File: src/rtl/vend_coin_ctrl.sv
// ----------------------------------------------------------------------------
// vend_coin_ctrl
//
// Coin front-end controller for the water vending machine. Two coin slots
// (A, B) are arbitrated round-robin onto a single credit accumulator. Once
// credit reaches PRICE the dispenser is requested; any remainder, or the
// whole credit on cancel/timeout, is returned as back-to-back 5 Rs pulses.
//
// Coin codes: 2'b01 = 5 Rs, 2'b10 = 10 Rs, 2'b00/2'b11 = invalid (consumed,
// flagged on err_coin, credit unchanged).
//
// Optional build macro: VEND_CNT_EN
//   defined   -> adds vend_count[15:0], saturating count of completed vends
//   undefined -> port and counter absent, behaviour otherwise identical
//
// Ports:
//   clk            in   clock
//   rst            in   synchronous active-high reset
//   coin_a_valid   in   slot A presents a coin
//   coin_a_val     in   slot A coin code [1:0]
//   coin_a_ready   out  slot A coin consumed this cycle (combinational)
//   coin_b_valid   in   slot B presents a coin
//   coin_b_val     in   slot B coin code [1:0]
//   coin_b_ready   out  slot B coin consumed this cycle (combinational)
//   cancel         in   user refund request, level
//   disp_req       out  dispense request, held until disp_ack
//   disp_ack       in   dispenser done, single-cycle pulse
//   change_pulse   out  one cycle per 5 Rs returned
//   err_coin       out  one-cycle pulse after an invalid code is consumed
//   credit         out  current credit in Rs [CREDIT_W-1:0]
//   busy           out  controller not idle
//   vend_count     out  completed vends [15:0] (VEND_CNT_EN only)
//
// States:
//   state     | meaning
//   ----------+---------------------------------------------------------
//   S_IDLE    | no credit, waiting for first coin
//   S_COLLECT | accumulating coins, timeout counter running
//   S_DISPENSE| disp_req held, waiting for disp_ack
//   S_CHANGE  | returning remaining credit in 5 Rs pulses
// ----------------------------------------------------------------------------
module vend_coin_ctrl #(
    parameter int PRICE    = 15,
    parameter int CREDIT_W = 6,
    parameter int TIMEOUT  = 255,
    parameter int TO_W     = 8
) (
    input  logic                clk,
    input  logic                rst,
    input  logic                coin_a_valid,
    input  logic [1:0]          coin_a_val,
    output logic                coin_a_ready,
    input  logic                coin_b_valid,
    input  logic [1:0]          coin_b_val,
    output logic                coin_b_ready,
    input  logic                cancel,
    output logic                disp_req,
    input  logic                disp_ack,
    output logic                change_pulse,
    output logic                err_coin,
    output logic [CREDIT_W-1:0] credit,
    output logic                busy
`ifdef VEND_CNT_EN
    ,
    output logic [15:0]         vend_count
`endif
);

    typedef enum logic [1:0] {
        S_IDLE     = 2'd0,
        S_COLLECT  = 2'd1,
        S_DISPENSE = 2'd2,
        S_CHANGE   = 2'd3
    } state_t;

    localparam logic [CREDIT_W-1:0] C_PRICE = CREDIT_W'(PRICE);
    localparam logic [CREDIT_W-1:0] C_FIVE  = CREDIT_W'(5);
    localparam logic [CREDIT_W-1:0] C_TEN   = CREDIT_W'(10);
    localparam logic [TO_W-1:0]     C_TO_LAST = TO_W'(TIMEOUT - 1);

    state_t              r_state;
    state_t              w_state_nxt;
    logic [CREDIT_W-1:0] r_credit;
    logic [CREDIT_W-1:0] w_credit_nxt;
    logic [TO_W-1:0]     r_to_cnt;
    logic [TO_W-1:0]     w_to_cnt_nxt;
    logic                r_ptr_b;       // 0: slot A wins a tie, 1: slot B wins
    logic                w_ptr_b_nxt;

    logic                r_disp_req;
    logic                r_change_pulse;
    logic                r_err_coin;
    logic                r_busy;

    logic                w_accept_ok;
    logic                w_grant_a;
    logic                w_grant_b;
    logic                w_coin_taken;
    logic [1:0]          w_coin_code;
    logic [CREDIT_W-1:0] w_coin_worth;
    logic                w_coin_bad;
    logic [CREDIT_W-1:0] w_credit_sum;
    logic [CREDIT_W-1:0] w_credit_after_vend;
    logic [CREDIT_W-1:0] w_credit_after_pulse;
    logic                w_vend_done;

    // ------------------------------------------------------------------
    // Slot arbitration: coins are only taken while collecting. With both
    // slots valid the pointer decides; a lone valid slot always wins.
    // ------------------------------------------------------------------
    assign w_accept_ok  = (r_state == S_IDLE) || (r_state == S_COLLECT);
    assign w_grant_a    = w_accept_ok && coin_a_valid && (!coin_b_valid || !r_ptr_b);
    assign w_grant_b    = w_accept_ok && coin_b_valid && (!coin_a_valid ||  r_ptr_b);
    assign w_coin_taken = w_grant_a || w_grant_b;
    assign w_coin_code  = w_grant_a ? coin_a_val : coin_b_val;

    assign coin_a_ready = w_grant_a;
    assign coin_b_ready = w_grant_b;

    always_comb begin
        w_coin_worth = '0;
        w_coin_bad   = 1'b0;
        if (w_coin_taken) begin
            case (w_coin_code)
                2'b01:   w_coin_worth = C_FIVE;
                2'b10:   w_coin_worth = C_TEN;
                default: w_coin_bad   = 1'b1;
            endcase
        end
    end

    // Pointer moves to the slot that did not just win.
    always_comb begin
        w_ptr_b_nxt = r_ptr_b;
        if (w_grant_a) begin
            w_ptr_b_nxt = 1'b1;
        end else if (w_grant_b) begin
            w_ptr_b_nxt = 1'b0;
        end
    end

    assign w_credit_sum         = r_credit + w_coin_worth;
    assign w_credit_after_vend  = r_credit - C_PRICE;
    // Guarded so that entering CHANGE with zero credit cannot wrap.
    assign w_credit_after_pulse = (r_credit == '0) ? '0 : (r_credit - C_FIVE);

    // ------------------------------------------------------------------
    // FSM: state register
    // ------------------------------------------------------------------
    always_ff @(posedge clk) begin
        if (rst) begin
            r_state  <= S_IDLE;
            r_credit <= '0;
            r_to_cnt <= '0;
            r_ptr_b  <= 1'b0;
        end else begin
            r_state  <= w_state_nxt;
            r_credit <= w_credit_nxt;
            r_to_cnt <= w_to_cnt_nxt;
            r_ptr_b  <= w_ptr_b_nxt;
        end
    end

    // ------------------------------------------------------------------
    // FSM: next state, next credit, timeout counter
    // ------------------------------------------------------------------
    always_comb begin
        w_state_nxt  = r_state;
        w_credit_nxt = r_credit;
        w_to_cnt_nxt = r_to_cnt;
        w_vend_done  = 1'b0;
        case (r_state)
            S_IDLE: begin
                // Cancel is meaningless with no credit, so it is not looked at.
                w_credit_nxt = w_credit_sum;
                w_to_cnt_nxt = '0;
                if (w_coin_taken) begin
                    w_state_nxt = (w_credit_sum >= C_PRICE) ? S_DISPENSE : S_COLLECT;
                end
            end
            S_COLLECT: begin
                w_credit_nxt = w_credit_sum;
                w_to_cnt_nxt = w_coin_taken ? '0 : (r_to_cnt + 1'b1);
                // Cancel beats reaching the price: a coin landing in the same
                // cycle as cancel is refunded along with the rest.
                if (cancel) begin
                    w_state_nxt = S_CHANGE;
                end else if (w_credit_sum >= C_PRICE) begin
                    w_state_nxt = S_DISPENSE;
                end else if (!w_coin_taken && (r_to_cnt == C_TO_LAST)) begin
                    w_state_nxt = S_CHANGE;
                end
            end
            S_DISPENSE: begin
                if (disp_ack) begin
                    w_vend_done  = 1'b1;
                    w_credit_nxt = w_credit_after_vend;
                    w_state_nxt  = (w_credit_after_vend != '0) ? S_CHANGE : S_IDLE;
                end
            end
            S_CHANGE: begin
                w_credit_nxt = w_credit_after_pulse;
                if (w_credit_after_pulse == '0) begin
                    w_state_nxt = S_IDLE;
                end
            end
            default: begin
                w_state_nxt  = S_IDLE;
                w_credit_nxt = '0;
                w_to_cnt_nxt = '0;
            end
        endcase
    end

    // ------------------------------------------------------------------
    // Registered outputs, derived from the state/credit being entered so
    // they line up with the cycle that state is occupied.
    // ------------------------------------------------------------------
    always_ff @(posedge clk) begin
        if (rst) begin
            r_disp_req     <= 1'b0;
            r_change_pulse <= 1'b0;
            r_err_coin     <= 1'b0;
            r_busy         <= 1'b0;
        end else begin
            r_disp_req     <= (w_state_nxt == S_DISPENSE);
            r_change_pulse <= (w_state_nxt == S_CHANGE) && (w_credit_nxt != '0);
            r_err_coin     <= w_coin_bad;
            r_busy         <= (w_state_nxt != S_IDLE);
        end
    end

    assign disp_req     = r_disp_req;
    assign change_pulse = r_change_pulse;
    assign err_coin     = r_err_coin;
    assign credit       = r_credit;
    assign busy         = r_busy;

`ifdef VEND_CNT_EN
    logic [15:0] r_vend_count;

    always_ff @(posedge clk) begin
        if (rst) begin
            r_vend_count <= '0;
        end else if (w_vend_done && (r_vend_count != 16'hFFFF)) begin
            r_vend_count <= r_vend_count + 16'd1;
        end
    end

    assign vend_count = r_vend_count;
`else
    logic w_unused;
    assign w_unused = w_vend_done;
`endif

endmodule

File: config.mk
export PLATFORM = asap7
export DESIGN_NAME = vend_coin_ctrl
export DESIGN_NICKNAME = d
export VERILOG_FILES = /design/src/rtl/vend_coin_ctrl.sv
export SDC_FILE = /design/constraint.sdc
export NUM_CORES = 1
export LEC_CHECK = 0
export ABC_AREA = 1
export BUFFER_PORTS_ARGS = -buffer_cell BUFx2_ASAP7_75t_R
export CAP_MARGIN = 20
export CORE_ASPECT_RATIO = 1.75
export CORE_MARGIN = 1
export CORE_UTILIZATION = 45
export CORNER = TC
export CTS_CLUSTER_SIZE = 8
export DETAILED_ROUTE_END_ITERATION = 16
export PLACE_DENSITY = 0.68
export SYNTH_ARGS = -nofsm -noshare
export SYNTH_HDL_FRONTEND = slang
export SYNTH_SLANG_ARGS = --single-unit
File: constraint.sdc
# times in ps, capacitances in fF
create_clock -name clk -period 710 [get_ports clk]
set_input_delay 106.5 -clock clk [delete_from_list [all_inputs] [get_ports clk]]
set_output_delay 106.5 -clock clk [all_outputs]
set_load 1 [all_outputs]
File: asap7_excerpts/config.mk
# Some lines of asap7/config.mk
# The design's config.mk overrides what is set with ?=.
export DONT_USE_CELLS          = *x1p*_ASAP7* *xp*_ASAP7*
export DONT_USE_CELLS          += SDF* ICG*
export MIN_ROUTING_LAYER       ?= M2
export MIN_CLK_ROUTING_LAYER   ?= M4
export MAX_ROUTING_LAYER       ?= M7
File: asap7_excerpts/tech.lef
# Some lines of asap7/lef/asap7_tech_1x_201209.lef
LAYER M1
  TYPE ROUTING ;
  DIRECTION VERTICAL ;
  PITCH 0.036 ;
  WIDTH 0.018 ;
END M1
LAYER M2
  TYPE ROUTING ;
  DIRECTION HORIZONTAL ;
  WIDTH 0.018 ;
  PITCH 0.045 0.036 ;
END M2
LAYER M3
  TYPE ROUTING ;
  DIRECTION VERTICAL ;
  PITCH 0.036 ;
  WIDTH 0.018 ;
END M3
LAYER M4
  TYPE ROUTING ;
  DIRECTION HORIZONTAL ;
  PITCH 0.048 ;
  WIDTH 0.024 ;
END M4
LAYER M5
  TYPE ROUTING ;
  DIRECTION VERTICAL ;
  PITCH 0.048 ;
  WIDTH 0.024 ;
END M5
LAYER M6
  TYPE ROUTING ;
  DIRECTION HORIZONTAL ;
  PITCH 0.064 ;
  WIDTH 0.032 ;
END M6
LAYER M7
  TYPE ROUTING ;
  DIRECTION VERTICAL ;
  PITCH 0.064 ;
  WIDTH 0.032 ;
  TYPE ROUTING ;
  DIRECTION VERTICAL ;
END M7
# Some lines of asap7/lef/asap7sc7p5t_28_R_1x_220121a.lef
SITE asap7sc7p5t
  CLASS CORE ;
  SIZE 0.054 BY 0.270 ;
END asap7sc7p5t
File: asap7_excerpts/setRC.tcl
# Some lines of asap7/setRC.tcl
# Resistance in kohm and capacitance in fF, per um of wire. Final timing uses extracted values instead.
set_layer_rc -layer M2 -resistance 4.62311E-02 -capacitance 1.84542E-01
set_layer_rc -layer M3 -resistance 3.63251E-02 -capacitance 1.53955E-01
set_layer_rc -layer M4 -resistance 2.03083E-02 -capacitance 1.89434E-01
set_layer_rc -layer M5 -resistance 1.93005E-02 -capacitance 1.71593E-01
set_layer_rc -layer M6 -resistance 1.18619E-02 -capacitance 1.76146E-01
set_layer_rc -layer M7 -resistance 1.25311E-02 -capacitance 1.47030E-01
set_wire_rc -signal -resistance 3.23151E-02 -capacitance 1.73323E-01
set_wire_rc -clock -resistance 5.13971E-02 -capacitance 1.44549E-01
File: asap7_excerpts/cells.lib
/* Excerpt of the cell library that the flow read, with its values unchanged. It holds, for a
   selection of cell families, the type with the most total area after synthesis of run 1. Some
   cells of the worst setup path after synthesis of run 1 are included. Some of that path's arcs
   have their delay table, with only the index points near the path's slews and loads. Of an arc's
   conditions, only those that set its delay on the path are kept. Further tables are examples, with
   their first few index points only. Units and nominal conditions, the same in each file, are given
   once. Everything else is left out. */
/* asap7/lib/NLDM/asap7sc7p5t_AO_RVT_TT_nldm_211120.lib.gz */
library (asap7sc7p5t_AO_RVT_TT_nldm_211120) {
  delay_model : table_lookup;
  capacitive_load_unit (1,ff);
  leakage_power_unit : "1pW";
  time_unit : "1ps";
  voltage_unit : "1V";
  nom_temperature : 25;
  nom_voltage : 0.7;
  operating_conditions (PVT_0P7V_25C) {
    process : 1;
    temperature : 25;
    voltage : 0.7;
  }
  lu_table_template (delay_template_7x7_x1) {
    variable_1 : input_net_transition;
    variable_2 : total_output_net_capacitance;
  }
  cell (AOI21x1_ASAP7_75t_R) {
    area : 0.11664;
    pin (Y) {
      direction : output;
      function : "(!A1 * !B) + (!A2 * !B)";
      max_capacitance : 23.04;
      timing () {
        related_pin : "A2";
        timing_sense : negative_unate;
        timing_type : combinational;
        cell_fall (delay_template_7x7_x1) {
          index_1 ("10, 20, 40");
          index_2 ("1.44, 2.88");
          values ( \
            "11.1392, 15.2868", \
            "13.3614, 17.7008", \
            "16.7794, 21.8327" \
          );
        }
      }
    }
    pin (A1) {
      direction : input;
      capacitance : 1.11252;
    }
    pin (A2) {
      direction : input;
      capacitance : 0.963289;
    }
    pin (B) {
      direction : input;
      capacitance : 1.13437;
    }
  }
}
/* asap7/lib/NLDM/asap7sc7p5t_INVBUF_RVT_TT_nldm_220122.lib.gz */
library (asap7sc7p5t_INVBUF_RVT_TT_nldm_211120) {
  cell (INVx1_ASAP7_75t_R) {
    area : 0.04374;
    leakage_power () {
      value : 51.1588;
    }
    pin (Y) {
      direction : output;
      function : "!A";
      max_capacitance : 46.08;
    }
    pin (A) {
      direction : input;
      capacitance : 0.619928;
    }
  }
}
/* asap7/lib/NLDM/asap7sc7p5t_OA_RVT_TT_nldm_211120.lib.gz */
library (asap7sc7p5t_OA_RVT_TT_nldm_211120) {
  power_lut_template (power_template_7x7_x1) {
    variable_1 : input_transition_time;
    variable_2 : total_output_net_capacitance;
  }
  cell (OAI21x1_ASAP7_75t_R) {
    area : 0.11664;
    leakage_power () {
      value : 140.085;
    }
    pin (Y) {
      direction : output;
      function : "(!A1 * !A2) + (!B)";
      max_capacitance : 46.08;
      internal_power () {
        related_pin : "B";
        when : "(!A1 * A2)";
        rise_power (power_template_7x7_x1) {
          index_1 ("5, 10");
          index_2 ("0.72, 1.44, 2.88");
          values ( \
            "0.340016, 0.343668, 0.349536", \
            "0.330112, 0.336726, 0.33913" \
          );
        }
      }
    }
    pin (A1) {
      direction : input;
      capacitance : 1.1124;
    }
    pin (A2) {
      direction : input;
      capacitance : 0.952497;
    }
    pin (B) {
      direction : input;
      capacitance : 1.25069;
    }
  }
}
/* asap7/lib/NLDM/asap7sc7p5t_SEQ_RVT_TT_nldm_220123.lib */
library (asap7sc7p5t_SEQ_RVT_TT_nldm_220123) {
  power_lut_template (passive_power_template_7x1) {
    variable_1 : input_transition_time;
  }
  cell (DFFHQNx1_ASAP7_75t_R) {
    area : 0.2916;
    leakage_power () {
      value : 229.737;
    }
    pin (QN) {
      direction : output;
      function : "IQN";
      max_capacitance : 46.08;
    }
    pin (CLK) {
      direction : input;
      capacitance : 0.474736;
      internal_power () {
        when : "(!D * !QN)";
        fall_power (passive_power_template_7x1) {
          index_1 ("5, 10");
          values ( \
            "0.573837, 0.570405" \
          );
        }
      }
    }
    pin (D) {
      direction : input;
      capacitance : 0.558822;
    }
    ff (IQN,IQNN) {
      clocked_on : "CLK";
      next_state : "!D";
    }
  }
}
/* asap7/lib/NLDM/asap7sc7p5t_SIMPLE_RVT_TT_nldm_211120.lib.gz */
library (asap7sc7p5t_SIMPLE_RVT_TT_nldm_211120) {
  lu_table_template (delay_template_7x7_x1) {
    variable_1 : input_net_transition;
    variable_2 : total_output_net_capacitance;
  }
  cell (FAx1_ASAP7_75t_R) {
    area : 0.20412;
    pin (CON) {
      direction : output;
      function : "(!A * !B) + (!A * !CI) + (!B * !CI)";
      max_capacitance : 46.08;
      timing () {
        related_pin : "CI";
        timing_sense : negative_unate;
        timing_type : combinational;
        when : "(A * !B)";
        cell_fall (delay_template_7x7_x1) {
          index_1 ("20, 40");
          index_2 ("1.44, 2.88, 5.76");
          values ( \
            "23.1991, 31.6901, 48.2413", \
            "29.6789, 38.1638, 54.9147" \
          );
        }
      }
    }
    pin (SN) {
      direction : output;
      function : "(A * B * !CI) + (A * !B * CI) + (!A * B * CI) + (!A * !B * !CI)";
      max_capacitance : 46.08;
    }
    pin (A) {
      direction : input;
      capacitance : 1.82696;
    }
    pin (B) {
      direction : input;
      capacitance : 1.99671;
    }
    pin (CI) {
      direction : input;
      capacitance : 1.49446;
    }
  }
  cell (NOR3x1_ASAP7_75t_R) {
    area : 0.16038;
    pin (Y) {
      direction : output;
      function : "(!A * !B * !C)";
      max_capacitance : 46.08;
      timing () {
        related_pin : "C";
        timing_sense : negative_unate;
        timing_type : combinational;
        cell_fall (delay_template_7x7_x1) {
          index_1 ("20, 40");
          index_2 ("1.44, 2.88, 5.76");
          values ( \
            "19.4781, 24.4035, 34.028", \
            "25.9402, 31.5475, 41.219" \
          );
        }
      }
    }
    pin (A) {
      direction : input;
      capacitance : 1.31584;
    }
    pin (B) {
      direction : input;
      capacitance : 1.27821;
    }
    pin (C) {
      direction : input;
      capacitance : 1.2352;
    }
  }
  cell (XOR2x2_ASAP7_75t_R) {
    area : 0.16038;
    pin (Y) {
      direction : output;
      function : "(A * !B) + (!A * B)";
      max_capacitance : 92.16;
      timing () {
        related_pin : "A";
        timing_sense : negative_unate;
        timing_type : combinational;
        when : "B";
        cell_rise (delay_template_7x7_x1) {
          index_1 ("10, 20, 40");
          index_2 ("1.44, 2.88, 5.76");
          values ( \
            "33.7981, 37.603, 44.1245", \
            "37.0541, 40.8184, 47.3287", \
            "42.2355, 46.0374, 52.5525" \
          );
        }
      }
    }
    pin (A) {
      direction : input;
      capacitance : 0.920837;
    }
    pin (B) {
      direction : input;
      capacitance : 0.972031;
    }
  }
}
== Word-level counts from Yosys, hierarchy flattened ==
Cells that the tools add are included.

* $add $sub $neg: 4
* $lt $le $gt $ge: 1
* Equality and inequality tests: 8
* Mux-type cells: 20
* Bitwise logic cells: 1
* Reductions and logical operators: 25

{| class="wikitable"
|+ Operator list
! operator !! count
|-
| 2-bit 2-to-1 mux || 9
|-
| 6-bit case mux with 3 select lines || 1
|-
| 8-bit case mux with 2 select lines || 1
|-
| 6-bit logical NOT || 2
|-
| 6-bit 2-to-1 mux || 2
|-
| 6-bit nonzero test || 2
|-
| 2-bit equality test (second input constant) || 5
|-
| 8-bit by 1-bit adder with 8-bit output (second input constant) || 1
|-
| 8-bit equality test (second input constant) || 1
|-
| 8-bit 2-to-1 mux || 1
|-
| 2-bit case mux with 4 select lines || 1
|-
| 4-bit case mux with 2 select lines || 1
|-
| 6-bit adder || 1
|-
| 6-bit by 4-bit greater-or-equal comparator with 1-bit output (second input constant) || 1
|-
| 1-bit logical AND || 6
|-
| 2-bit nonzero test || 3
|-
| 2-bit OR reduction || 3
|-
| 6-bit by 3-bit subtractor with 6-bit output (second input constant) || 1
|-
| 6-bit by 4-bit subtractor with 6-bit output (second input constant) || 1
|-
| 2-bit by 1-bit equality test with 1-bit output (second input constant) || 2
|-
| 1-bit logical NOT || 4
|-
| 1-bit logical OR || 4
|-
| 4-bit 2-to-1 mux || 1
|-
| 1-bit 2-to-1 mux || 3
|-
| other kinds (2) || 2
|}

* Register bits: 21
* Input port bits: 10
* Word-level logic and storage cells: 67

== Logic depth before layout (Yosys ltp) ==
Gate-level depths: netlist of run 1.

* Word-level depth: 15
* Depth in mapped cells: 20
* Gate-level depth less buffers: 20

== Worst setup path before layout of run 1 ==
No wires, ideal clock.

* Path type: input port to flip-flop
* From: in coin_a_valid
* To: reg r_busy (netlist: busy)
* Setup time: 20.5 ps
* Arrival: 442.0 ps
* Slack: 247.5 ps
* Cell stages on the path: 16
* Buffers on the path: 1
* Cell sequence: AND2x2 -> AO21x1 -> BUFx4f -> INVx4 -> NOR3x1 -> INVx1 -> FAx1 -> NAND3x1 -> AOI21x1 -> XOR2x2 -> NAND2x1 -> NOR2x2 -> INVx2 -> OAI21x1 -> NAND2x2 -> NAND2x2

* Longest elaborated chain between the ends: 12

{| class="wikitable"
|+ RTL lines
! element !! RTL line !! source
|-
| from (decl) || 50 || <nowiki>input logic coin_a_valid,</nowiki>
|-
| 1-bit logical AND (2 in series) || 112 || <nowiki>assign w_grant_a = w_accept_ok && coin_a_valid && (!coin_b_valid || !r_ptr_b);</nowiki>
|-
| 2-bit 2-to-1 mux || 115 || <nowiki>assign w_coin_code = w_grant_a ? coin_a_val : coin_b_val;</nowiki>
|-
| 2-bit equality test or 2-bit by 1-bit equality test with 1-bit output (tied branches) || 124 || <nowiki>case (w_coin_code)</nowiki>
|-
| 4-bit case mux with 2 select lines || 124 ||
|-
| 4-bit 2-to-1 mux || 123 || <nowiki>if (w_coin_taken) begin</nowiki>
|-
| 6-bit adder || 142 || <nowiki>assign w_credit_sum = r_credit + w_coin_worth;</nowiki>
|-
| 6-bit by 4-bit greater-or-equal comparator with 1-bit output || 178, 188 ||
|-
| 2-bit 2-to-1 mux, on equally long branches || 188, 178 ||
|-
| 2-bit 2-to-1 mux, on equally long branches || 186, 177 ||
|-
| 2-bit case mux with 4 select lines (*) || 172 || <nowiki>case (r_state)</nowiki>
|-
| 2-bit nonzero test (*) || 229 || <nowiki>r_busy <= (w_state_nxt != S_IDLE);</nowiki>
|-
| to (signal assigned) || 229 ||
|-
| to (decl) || 93 || <nowiki>logic r_busy;</nowiki>
|}

Mark *: on every way between the ends. The rest lies on a longest branch, timed or not.
A chain may end at the register's enable or synchronous reset.

== Worst setup path in the final report of run 1 ==
* From: reg r_state[1]
* To: reg r_busy (netlist: busy)

* Longest elaborated chain between the ends: 14

{| class="wikitable"
|+ RTL lines
! element !! RTL line !! source
|-
| from (decl) || 81 || <nowiki>state_t r_state;</nowiki>
|-
| from (signal assigned) || 157 || <nowiki>r_state <= w_state_nxt;</nowiki>
|-
| 2-bit by 1-bit equality test with 1-bit output or 2-bit logical NOT (tied branches) || 111, 172 ||
|-
| 1-bit logical OR || 111 || <nowiki>assign w_accept_ok = (r_state == S_IDLE) || (r_state == S_COLLECT);</nowiki>
|-
| 1-bit logical AND (2 in series) || 112 ||
|-
| 2-bit 2-to-1 mux || 115 ||
|-
| 2-bit equality test or 2-bit by 1-bit equality test with 1-bit output (tied branches) || 124 ||
|-
| 4-bit case mux with 2 select lines || 124 ||
|-
| 4-bit 2-to-1 mux || 123 ||
|-
| 6-bit adder || 142 ||
|-
| 6-bit by 4-bit greater-or-equal comparator with 1-bit output || 178, 188 ||
|-
| 2-bit 2-to-1 mux, on equally long branches || 188, 178 ||
|-
| 2-bit 2-to-1 mux, on equally long branches || 186, 177 ||
|-
| 2-bit case mux with 4 select lines (*) || 172 ||
|-
| 2-bit nonzero test (*) || 229 ||
|}

Marks and branches as above.

== Cells and area after synthesis of run 1, for the excerpt's cell types ==
{| class="wikitable"
|+ Instances and area
! library cell !! count !! area of all instances (µm²)
|-
| DFFHQNx1 || 21 || 6.124
|-
| OAI21x1 || 20 || 2.333
|-
| INVx1 || 44 || 1.925
|-
| AOI21x1 || 10 || 1.166
|-
| XOR2x2 || 7 || 1.123
|-
| NOR3x1 || 4 || 0.642
|-
| FAx1 || 1 || 0.204
|-
| types not in the excerpt (24) || 133 || 13.312
|-
| total || 240 || 26.827
|}

== Slew, load and delay along the worst setup path after synthesis of run 1 ==
No wires, ideal clock.

* Path type: input port to flip-flop
* Input arrival: 106.5 ps

{| class="wikitable"
|+ Arcs
! library cell !! pins !! transitions !! input slew (ps) !! fanout !! load capacitance (fF) !! cell delay (ps) !! output arrival (ps)
|-
| AND2x2 || B to Y || fall to fall || 0.0 || 3 || 2.99 || 20.6 || 127.1
|-
| AO21x1 || B to Y || fall to fall || 15.6 || 1 || 1.00 || 24.7 || 151.8
|-
| BUFx4f || A to Y || fall to fall || 12.4 || 7 || 7.67 || 24.9 || 176.7
|-
| INVx4 || A to Y || fall to rise || 17.5 || 8 || 9.14 || 17.5 || 194.2
|-
| NOR3x1 || C to Y || rise to fall || 23.7 || 2 || 1.91 || 22.3 || 216.5
|-
| INVx1 || A to Y || fall to rise || 25.3 || 2 || 2.46 || 21.2 || 237.7
|-
| FAx1 || CI to CON || rise to fall || 27.1 || 2 || 1.83 || 27.8 || 265.5
|-
| NAND3x1 || B to Y || fall to rise || 38.0 || 2 || 1.95 || 29.0 || 294.5
|-
| AOI21x1 || A2 to Y || rise to fall || 33.2 || 2 || 1.91 || 17.2 || 311.7
|-
| XOR2x2 || A to Y || fall to rise || 20.8 || 2 || 1.94 || 38.6 || 350.3
|-
| NAND2x1 || A to Y || rise to fall || 15.3 || 1 || 2.04 || 13.9 || 364.2
|-
| NOR2x2 || B to Y || fall to rise || 18.1 || 3 || 3.11 || 15.9 || 380.1
|-
| INVx2 || A to Y || rise to fall || 20.1 || 1 || 0.95 || 8.5 || 388.5
|-
| OAI21x1 || A2 to Y || fall to rise || 8.4 || 2 || 3.00 || 20.2 || 408.8
|-
| NAND2x2 || B to Y || rise to fall || 33.2 || 3 || 4.40 || 18.8 || 427.5
|-
| NAND2x2 || A to Y || fall to rise || 22.6 || 1 || 0.56 || 14.4 || 442.0
|}

* Arrival: 442.0 ps
* Required time: 689.5 ps
* Slack: 247.5 ps

==> results by group, run 1 <==
Status
  – Status: finished clean

Timing
  – Worst slew pin tran: 135 ps
  – Setup TNS: 0 ps
  – Final period util: 74.4%
  – Clock skew: 4.34 ps
  – Fin crit period: 528 ps
  – Fmax achieved: 1.89 GHz
  – Max-slew violations: 0
  – RSZ-0062 raised after global routing: false
  – Final Hold Fails: 0
  – Worst slew margin: 57.8%
  – Final setup fails: 0

Yosys
  – Most used DFF post-synth: DFFHQNx1
  – Count leader, synth: INVx1
  – Fraction of registers with async set/reset: 0%
  – Share of Yosys cell area claimed by the top area cell type: between 20 and 25%
  – Top post-synthesis cells by count: INVx1 (44), DFFHQNx1 (21), NOR2x1 (21)
  – Synth Instances: 240
  – Mean post-synth cell area: 0.112 µm²
  – Synthesized cell area: between 20 and 30 µm²
  – Largest area contributor in the netlist: DFFHQNx1
  – Syn. warnings: 1
  – Synth Net Count: 251
  – Area contributors post-synth: DFFHQNx1 (23%), OAI21x1 (8.7%), INVx1 (7.2%), NOR2x1 (6.8%), NAND2x1 (6.2%)
  – Count of cell types in the netlist: 31
  – #FFs+latches synth: 21
  – Sequential element share of the synthesized area: 22.8%

Finish
  – FF/Latch Area: 6.12 µm²
  – Multi-input gate area: approximately 18 µm²
  – Share of layout cells above drive strength 1: 28.3%
  – Synthesis-to-layout area growth: 12.6%
  – # fillers: between 300 and 400
  – Post-route cell area: 30.2 µm²
  – Fin nets: 270
  – # diodes: 0

Routing
  – Vias: between 1500 and 2000
  – Drt first pass iters: 2
  – Vias/cell: 5.76
  – Routed wire per std cell: 1.48 µm
  – Final wirelength: between 400 and 500 µm
  – # DRC: 0
  – 1st-iter DRT viols: 27
  – Final ANT Viol Nets: 0

Worst setup path
  – Top delay family on crit path: simple AND/OR/NAND/NOR gates
  – Cell mode on critical path: NAND2x2
  – Crit-path max cell delay: 108 ps
  – CP Data Arrival Time: 565 ps
  – Worst path cell trace: AND2x2, AO21x1, INVx4, NOR3x1, INVx1, FAx1, NAND3x1, AOI21x1, XOR2x2, NAND2x1, NOR2x2, INVx2, OAI21x1, NAND2x2, NAND2x2
  – Worst EP required: about 750 ps
  – Slowest cell on crit path: DFFHQNx1
  – Worst setup SP type: register
  – CP endpoint kind: register
  – WS Path Type: register to register
  – Worst-path maximum fanout: 13
  – Sum of buffers and inverters on the critical path: 3

Flow run
  – Max Cap Viol: 0

Clock network
  – CTS tree: built
  – Sink Count: 21
  – Hold bufs inserted after CTS: 0
  – CTS root buf: BUFx2
  – Max H-tree Level: 1
  – Clock latency on the worst-skew pair: about 47 ps
  – CTS resizes: 0
  – CTS clk-pin slew, worst paths: 34 ps
  – Number of buffers created by CTS: 3
  – Setup bufs post-CTS: 0
  – Worst-case clock buffer depth: 2

Floorplan
  – Die height: 12.2 µm
  – Core Area: between 50 and 60 µm²
  – Die area: between 90 and 100 µm²
  – Rows: 37
  – Initial core utilization: 46.5%
  – Die X: 7.84 µm
  – Ports: 22

Hold path
  – Hold crit path type: register to register

GRT
  – Largest net degree at the start of global routing: 14
  – Vias in the first global route: 1910
  – Gr usage total: 6.54%
  – Total gr overflow: 0
  – First-pass GRT wire length: 800 µm

Placement
  – Placed Area: 29.9 µm²
  – Detailed placer's ending HPWL: 425 µm
  – RD Place Congestion: 0.536
  – # port buffers: 21

Power and ir drop
  – Pwr Density: around 7300 nW/µm²
  – Leak pwr: approximately 24 nW
  – Total chip power: between 0.2 and 0.25 mW
  – Largest vdd supply drop: 2630 µV
## report_power, final
group          internal (mW)  switching, mW
Sequential            0.0502         0.0143
Combinational         0.0574         0.0838
Clock                0.00576         0.0103
Total                  0.113          0.108
## cells in the final DEF (no fill, tap or decap)
cell type  synthesis  final
OAI22x1            2      2
OR5x1              1      1
BUFx2              5     25
INVx1             44     44
NOR2x2             5      5
AND2x2             9      9
OA21x2             8      8
FAx1               1      1
OR3x1              5      5
AO32x1             1      1
AO22x1             2      2
AND5x1             1      1
NAND3x1            7      7
OR2x2              1      1
NAND2x2            5      5
AO221x1            1      1
AO21x1            12     12
DFFHQNx1          21     21
XOR2x2             7      7
OA211x2            7      7
OAI21x1           20     20
INVx4              1      1
NAND2x1           19     19
AND4x1             2      2
INVx2              2      2
AND3x1            11     11
NOR3x1             4      4
AOI21x1           10     10
NOR2x1            21     21
INVx3              3      3
## worst paths after layout
check                            startpoint  depth (start not counted)           to  slack (ps)
worst max-delay path             r_state[1]                         15         busy         182
worst min-delay path            r_to_cnt[5]                          2  r_to_cnt[5]          70
worst max register to register   r_state[1]                         15         busy         182
worst min register to register  r_to_cnt[5]                          2  r_to_cnt[5]          70
## routing by layer
layer  vias to the layer above  track usage (%)  wire [µm]  share of wire [%]
M1                         811                -          -                  -
M5                           0             2.12         16                3.3
M6                           0                0          0                  0
M3                          51             16.1        292                 60
M7                           -                0          0                  0
M4                          19             1.21         22                4.5
M2                        1032             11.6        159                 32
## stage by stage
step           utilization, %  instances  hold WS (ps)  setup WS, ps
2_1_floorplan               -        240          67.0           248
5_1_grt                  52.3        332          72.3           164
3_3_place_gp             51.8        328          72.0           177
4_1_cts                  52.3        332          70.7           182
3_5_place_dp             51.8        328          71.4           176
6_report                 52.3        332          70.2           182
## final cells by class
| type | instances | area share, % |
|---|---|---|
| multi-input cells | 162 | 58.8 |
| flip-flops and latches | 21 | 20.3 |
| inverters | 50 | 7.77 |
| well taps | 74 | 7.14 |
| repair buffers | 21 | 5.07 |
| clock buffers | 4 | 0.965 |
## state kept, by name, indices dropped and copies added, names as in the netlist
signal / count
busy: 1
change_pulse: 1
credit: 6
disp_req: 1
err_coin: 1
r_ptr_b: 1
r_state: 2
r_to_cnt: 8
## tightest hold or removal path, delay by kind of cell (launching register included)
| kind | cells | cell delay (ps) |
|---|---|---|
| and+or+nand+nor | 1 | 15 |
| DFF | 1 | 63 |
| AOI/OAI and AO/OA | 1 | 11 |
## cells by family (layout without fill, tap and decap cells)
group	after synthesis	after routing	synth area share, %
and+or+nand+nor	91	91	35.2
AOI/OAI and AO/OA	63	63	26.1
buffers and inverters	57	75	11.0
DFF	21	21	22.8
xor gates and xnor gates	7	7	4.18
adders and majority gates	1	1	0.761
(Power assumes the default switching activity.)
==> run 2: changes to the inputs <==
PLACE_DENSITY = 0.7   (was 0.68)
clock period = 439 ps   (was 710 ps; I/O delays follow)
==> results by group, run 2 (synthesized netlist as in run 1, its figures left out) <==
Routing
  – Final ANT Viol Nets: 0 (unchanged)
  – Routed wire per std cell: 1.43 µm (-2.9%)
  – Drt first pass iters: 3 (+1)
  – Vias: 1986 (+3.8%)
  – Final wirelength: 503 µm (+2.7%)
  – # DRC: 0 (unchanged)
  – M4 wire len: 17 µm (-23%)
  – WL M3: 307 µm (+5.1%)
  – Vias/cell: 5.66 (-1.8%)
  – Top sig layer: M5
  – 1st-iter DRT viols: 42 (+56%)
  – Wl on M2: 163 µm (+2.5%)

Worst setup path
  – R2r endpoint: busy
  – CP Data Arrival Time: 461 ps (-104 ps)
  – CP startpoint: r_state[1]
  – Register-to-Register Path Depth: 17 (+2)
  – Reg2Reg Setup Slack: 15 ps (-167 ps)
  – WS Path Type: register to register
  – Worst-path maximum fanout: 5 (-8)
  – Worst EP required: 476 ps (-271 ps)
  – CP endpoint kind: register
  – Worst setup SP type: register
  – Critical Path End: busy
  – FF-to-FF Start: r_state[1]

Power and ir drop
  – Switch share: 47.2% (-1.7 points)
  – Part of the power in registers: 26.5% (-2.6 points)
  – Pwr Density: 11900 nW/µm² (+62%)
  – Leak pwr: 26.8 nW (+11%)
  – Combinational Power Share: 66.7% (+3.0 points)
  – Cell Int Power: 0.201 mW (+77%)
  – Clock share of power: 6.8% (-0.4 points)
  – Psw: 0.179 mW (+66%)
  – Largest vdd supply drop: 4170 µV (+59%)

Finish
  – Commonest non-fill, non-tap cell in the layout: INVx1
  – Multi-input gate area: 17.8 µm² (unchanged)
  – # fillers: 361 (-0.82%)
  – # diodes: 0 (unchanged)
  – Top reg by flops: r_to_cnt
  – Core Util, Final: 55.3% (+2.9 points)
  – FF/Latch Area: 6.12 µm² (unchanged)
  – Share of layout cells above drive strength 1: 33.2% (+4.9 points)
  – Synthesis-to-layout area growth: 18.9%
  – Fin nets: 289 (+7.0%)
  – Post-route cell area: 31.9 µm² (+5.6%)
  – Most frequent cells in the layout: INVx1 (44), BUFx2 (25), NOR2x1 (21), DFFHQNx1 (21), OAI21x1 (20)
  – Max FFs per register: 8 (unchanged)

Hold path
  – Hold crit path type: input pin to register
  – HP Start: rst

Timing
  – Fin crit period: 424 ps (-104 ps)
  – Max-slew violations: 0 (unchanged)
  – Final Hold Fails: 0 (unchanged)
  – Final setup fails: 0 (unchanged)
  – RSZ-0062 raised after global routing: true
  – Worst slew pin tran: 93.6 ps (-41.4 ps)
  – Final period util: 96.5% (+22 points)
  – Hold WS: 37.1 ps (-33.1 ps)
  – Worst Slack Setup Final: 15.3 ps (-167 ps)
  – Setup TNS: 0 ps (unchanged)
  – Clock skew: 3.94 ps (-0.406 ps)
  – Worst slew margin: 70.7% (+13 points)
  – Fmax achieved: 2.36 GHz (+25%)

Placement
  – RD Place Congestion: 0.535 (-0.19%)
  – Placed Area: 31.5 µm² (+5.3%)
  – Worst slack at placement: -4.07 ps (-180 ps)
  – Detailed placer's ending HPWL: 435 µm (+2.3%)
  – # port buffers: 21 (unchanged)

Floorplan
  – Die height: 12.2 µm (unchanged)
  – Ports: 22 (unchanged)
  – Die X: 7.84 µm (unchanged)
  – Core Area: 57.7 µm² (unchanged)
  – Initial core utilization: 46.5% (unchanged)
  – Die area: 95.7 µm² (unchanged)
  – Rows: 37 (unchanged)

Clock network
  – CTS tree: built
  – Clock latency on the worst-skew pair: 46 ps (about the same)
  – Worst-case clock buffer depth: 2 (unchanged)
  – Number of buffers created by CTS: 3 (unchanged)
  – Sink Count: 21 (unchanged)
  – CTS clk-pin slew, worst paths: 35 ps (about the same)
  – CTS root buf: BUFx2
  – Hold bufs inserted after CTS: 0 (unchanged)
  – Max H-tree Level: 1 (unchanged)

GRT
  – Gr usage total: 6.71% (+0.17 points)
  – First-pass GRT wire length: 827 µm (+3.4%)
  – Largest net degree at the start of global routing: 13 (-1)
  – Vias in the first global route: 1964 (+2.8%)
  – Total gr overflow: 0 (unchanged)

Flow run
  – Max Cap Viol: 0 (unchanged)

Status
  – Status: finished clean
==> run 2: metal layers <==
metal	track usage (%)	vias to the layer above
M7	0	-
M6	0	0
M5	1.86	0
M4	1.07	18
M3	16.9	53
M2	11.9	1066
M1	-	849
==> run 2: metrics by stage <==
step           std cells  power [mW]
6_report             351       0.380
5_1_grt              351       0.396
4_1_cts              350       0.381
3_5_place_dp         346       0.357
3_3_place_gp         346       0.356
2_1_floorplan        240       0.306
==> run 2: worst min path at each step <==
stage | to | slack, ps | depth (start not counted)
after floorplan | r_to_cnt[4] | 67 | 2
after CTS | r_to_cnt[1] | 37 | 2
after global placement | r_to_cnt[4] | 71 | 2
after global routing | r_to_cnt[1] | 36 | 2
after detailed placement | r_to_cnt[5] | 72 | 2
final | r_to_cnt[1] | 37 | 2
==> run 2: area by class of cell <==
cell class	instances	area share [%]
Timing Repair Buffer	40	10.1
Sequential cell	21	19.2
Multi-Input combinational cell	162	55.7
Inverter	50	7.36
Clock buffer	4	0.914
Tap cell	74	6.76
==> run 2: worst max-delay path, cell delays in order, from the launching register on <==
cell and delay, ps:
DFFHQNx1 71, NAND2x2 34, NOR2x2 21, INVx3 11, OAI21x1 15, NAND2x2 20
NOR2x2 12, INVx1 15, FAx1 29, NAND3x1 33, AOI21x1 18, XOR2x2 38
NAND2x1 14, NOR2x2 17, INVx2 9, OAI21x1 19, NAND2x2 19, NAND2x2 16
==> run 2: repair_timing <==
item / CTS / global route
setup endpoints to repair: 0 / 5
setup buffers: 0 / 1
resized for setup: 0 / 1
==> run 2: power by group through the flow <==
stage	sequential, mW	clock [mW]	combinational, mW
3_5_place_dp	0.104	0	0.253
3_3_place_gp	0.104	0	0.252
2_1_floorplan	0.0959	0	0.210
6_report	0.101	0.0258	0.254
4_1_cts	0.101	0.0261	0.254
5_1_grt	0.102	0.0276	0.267
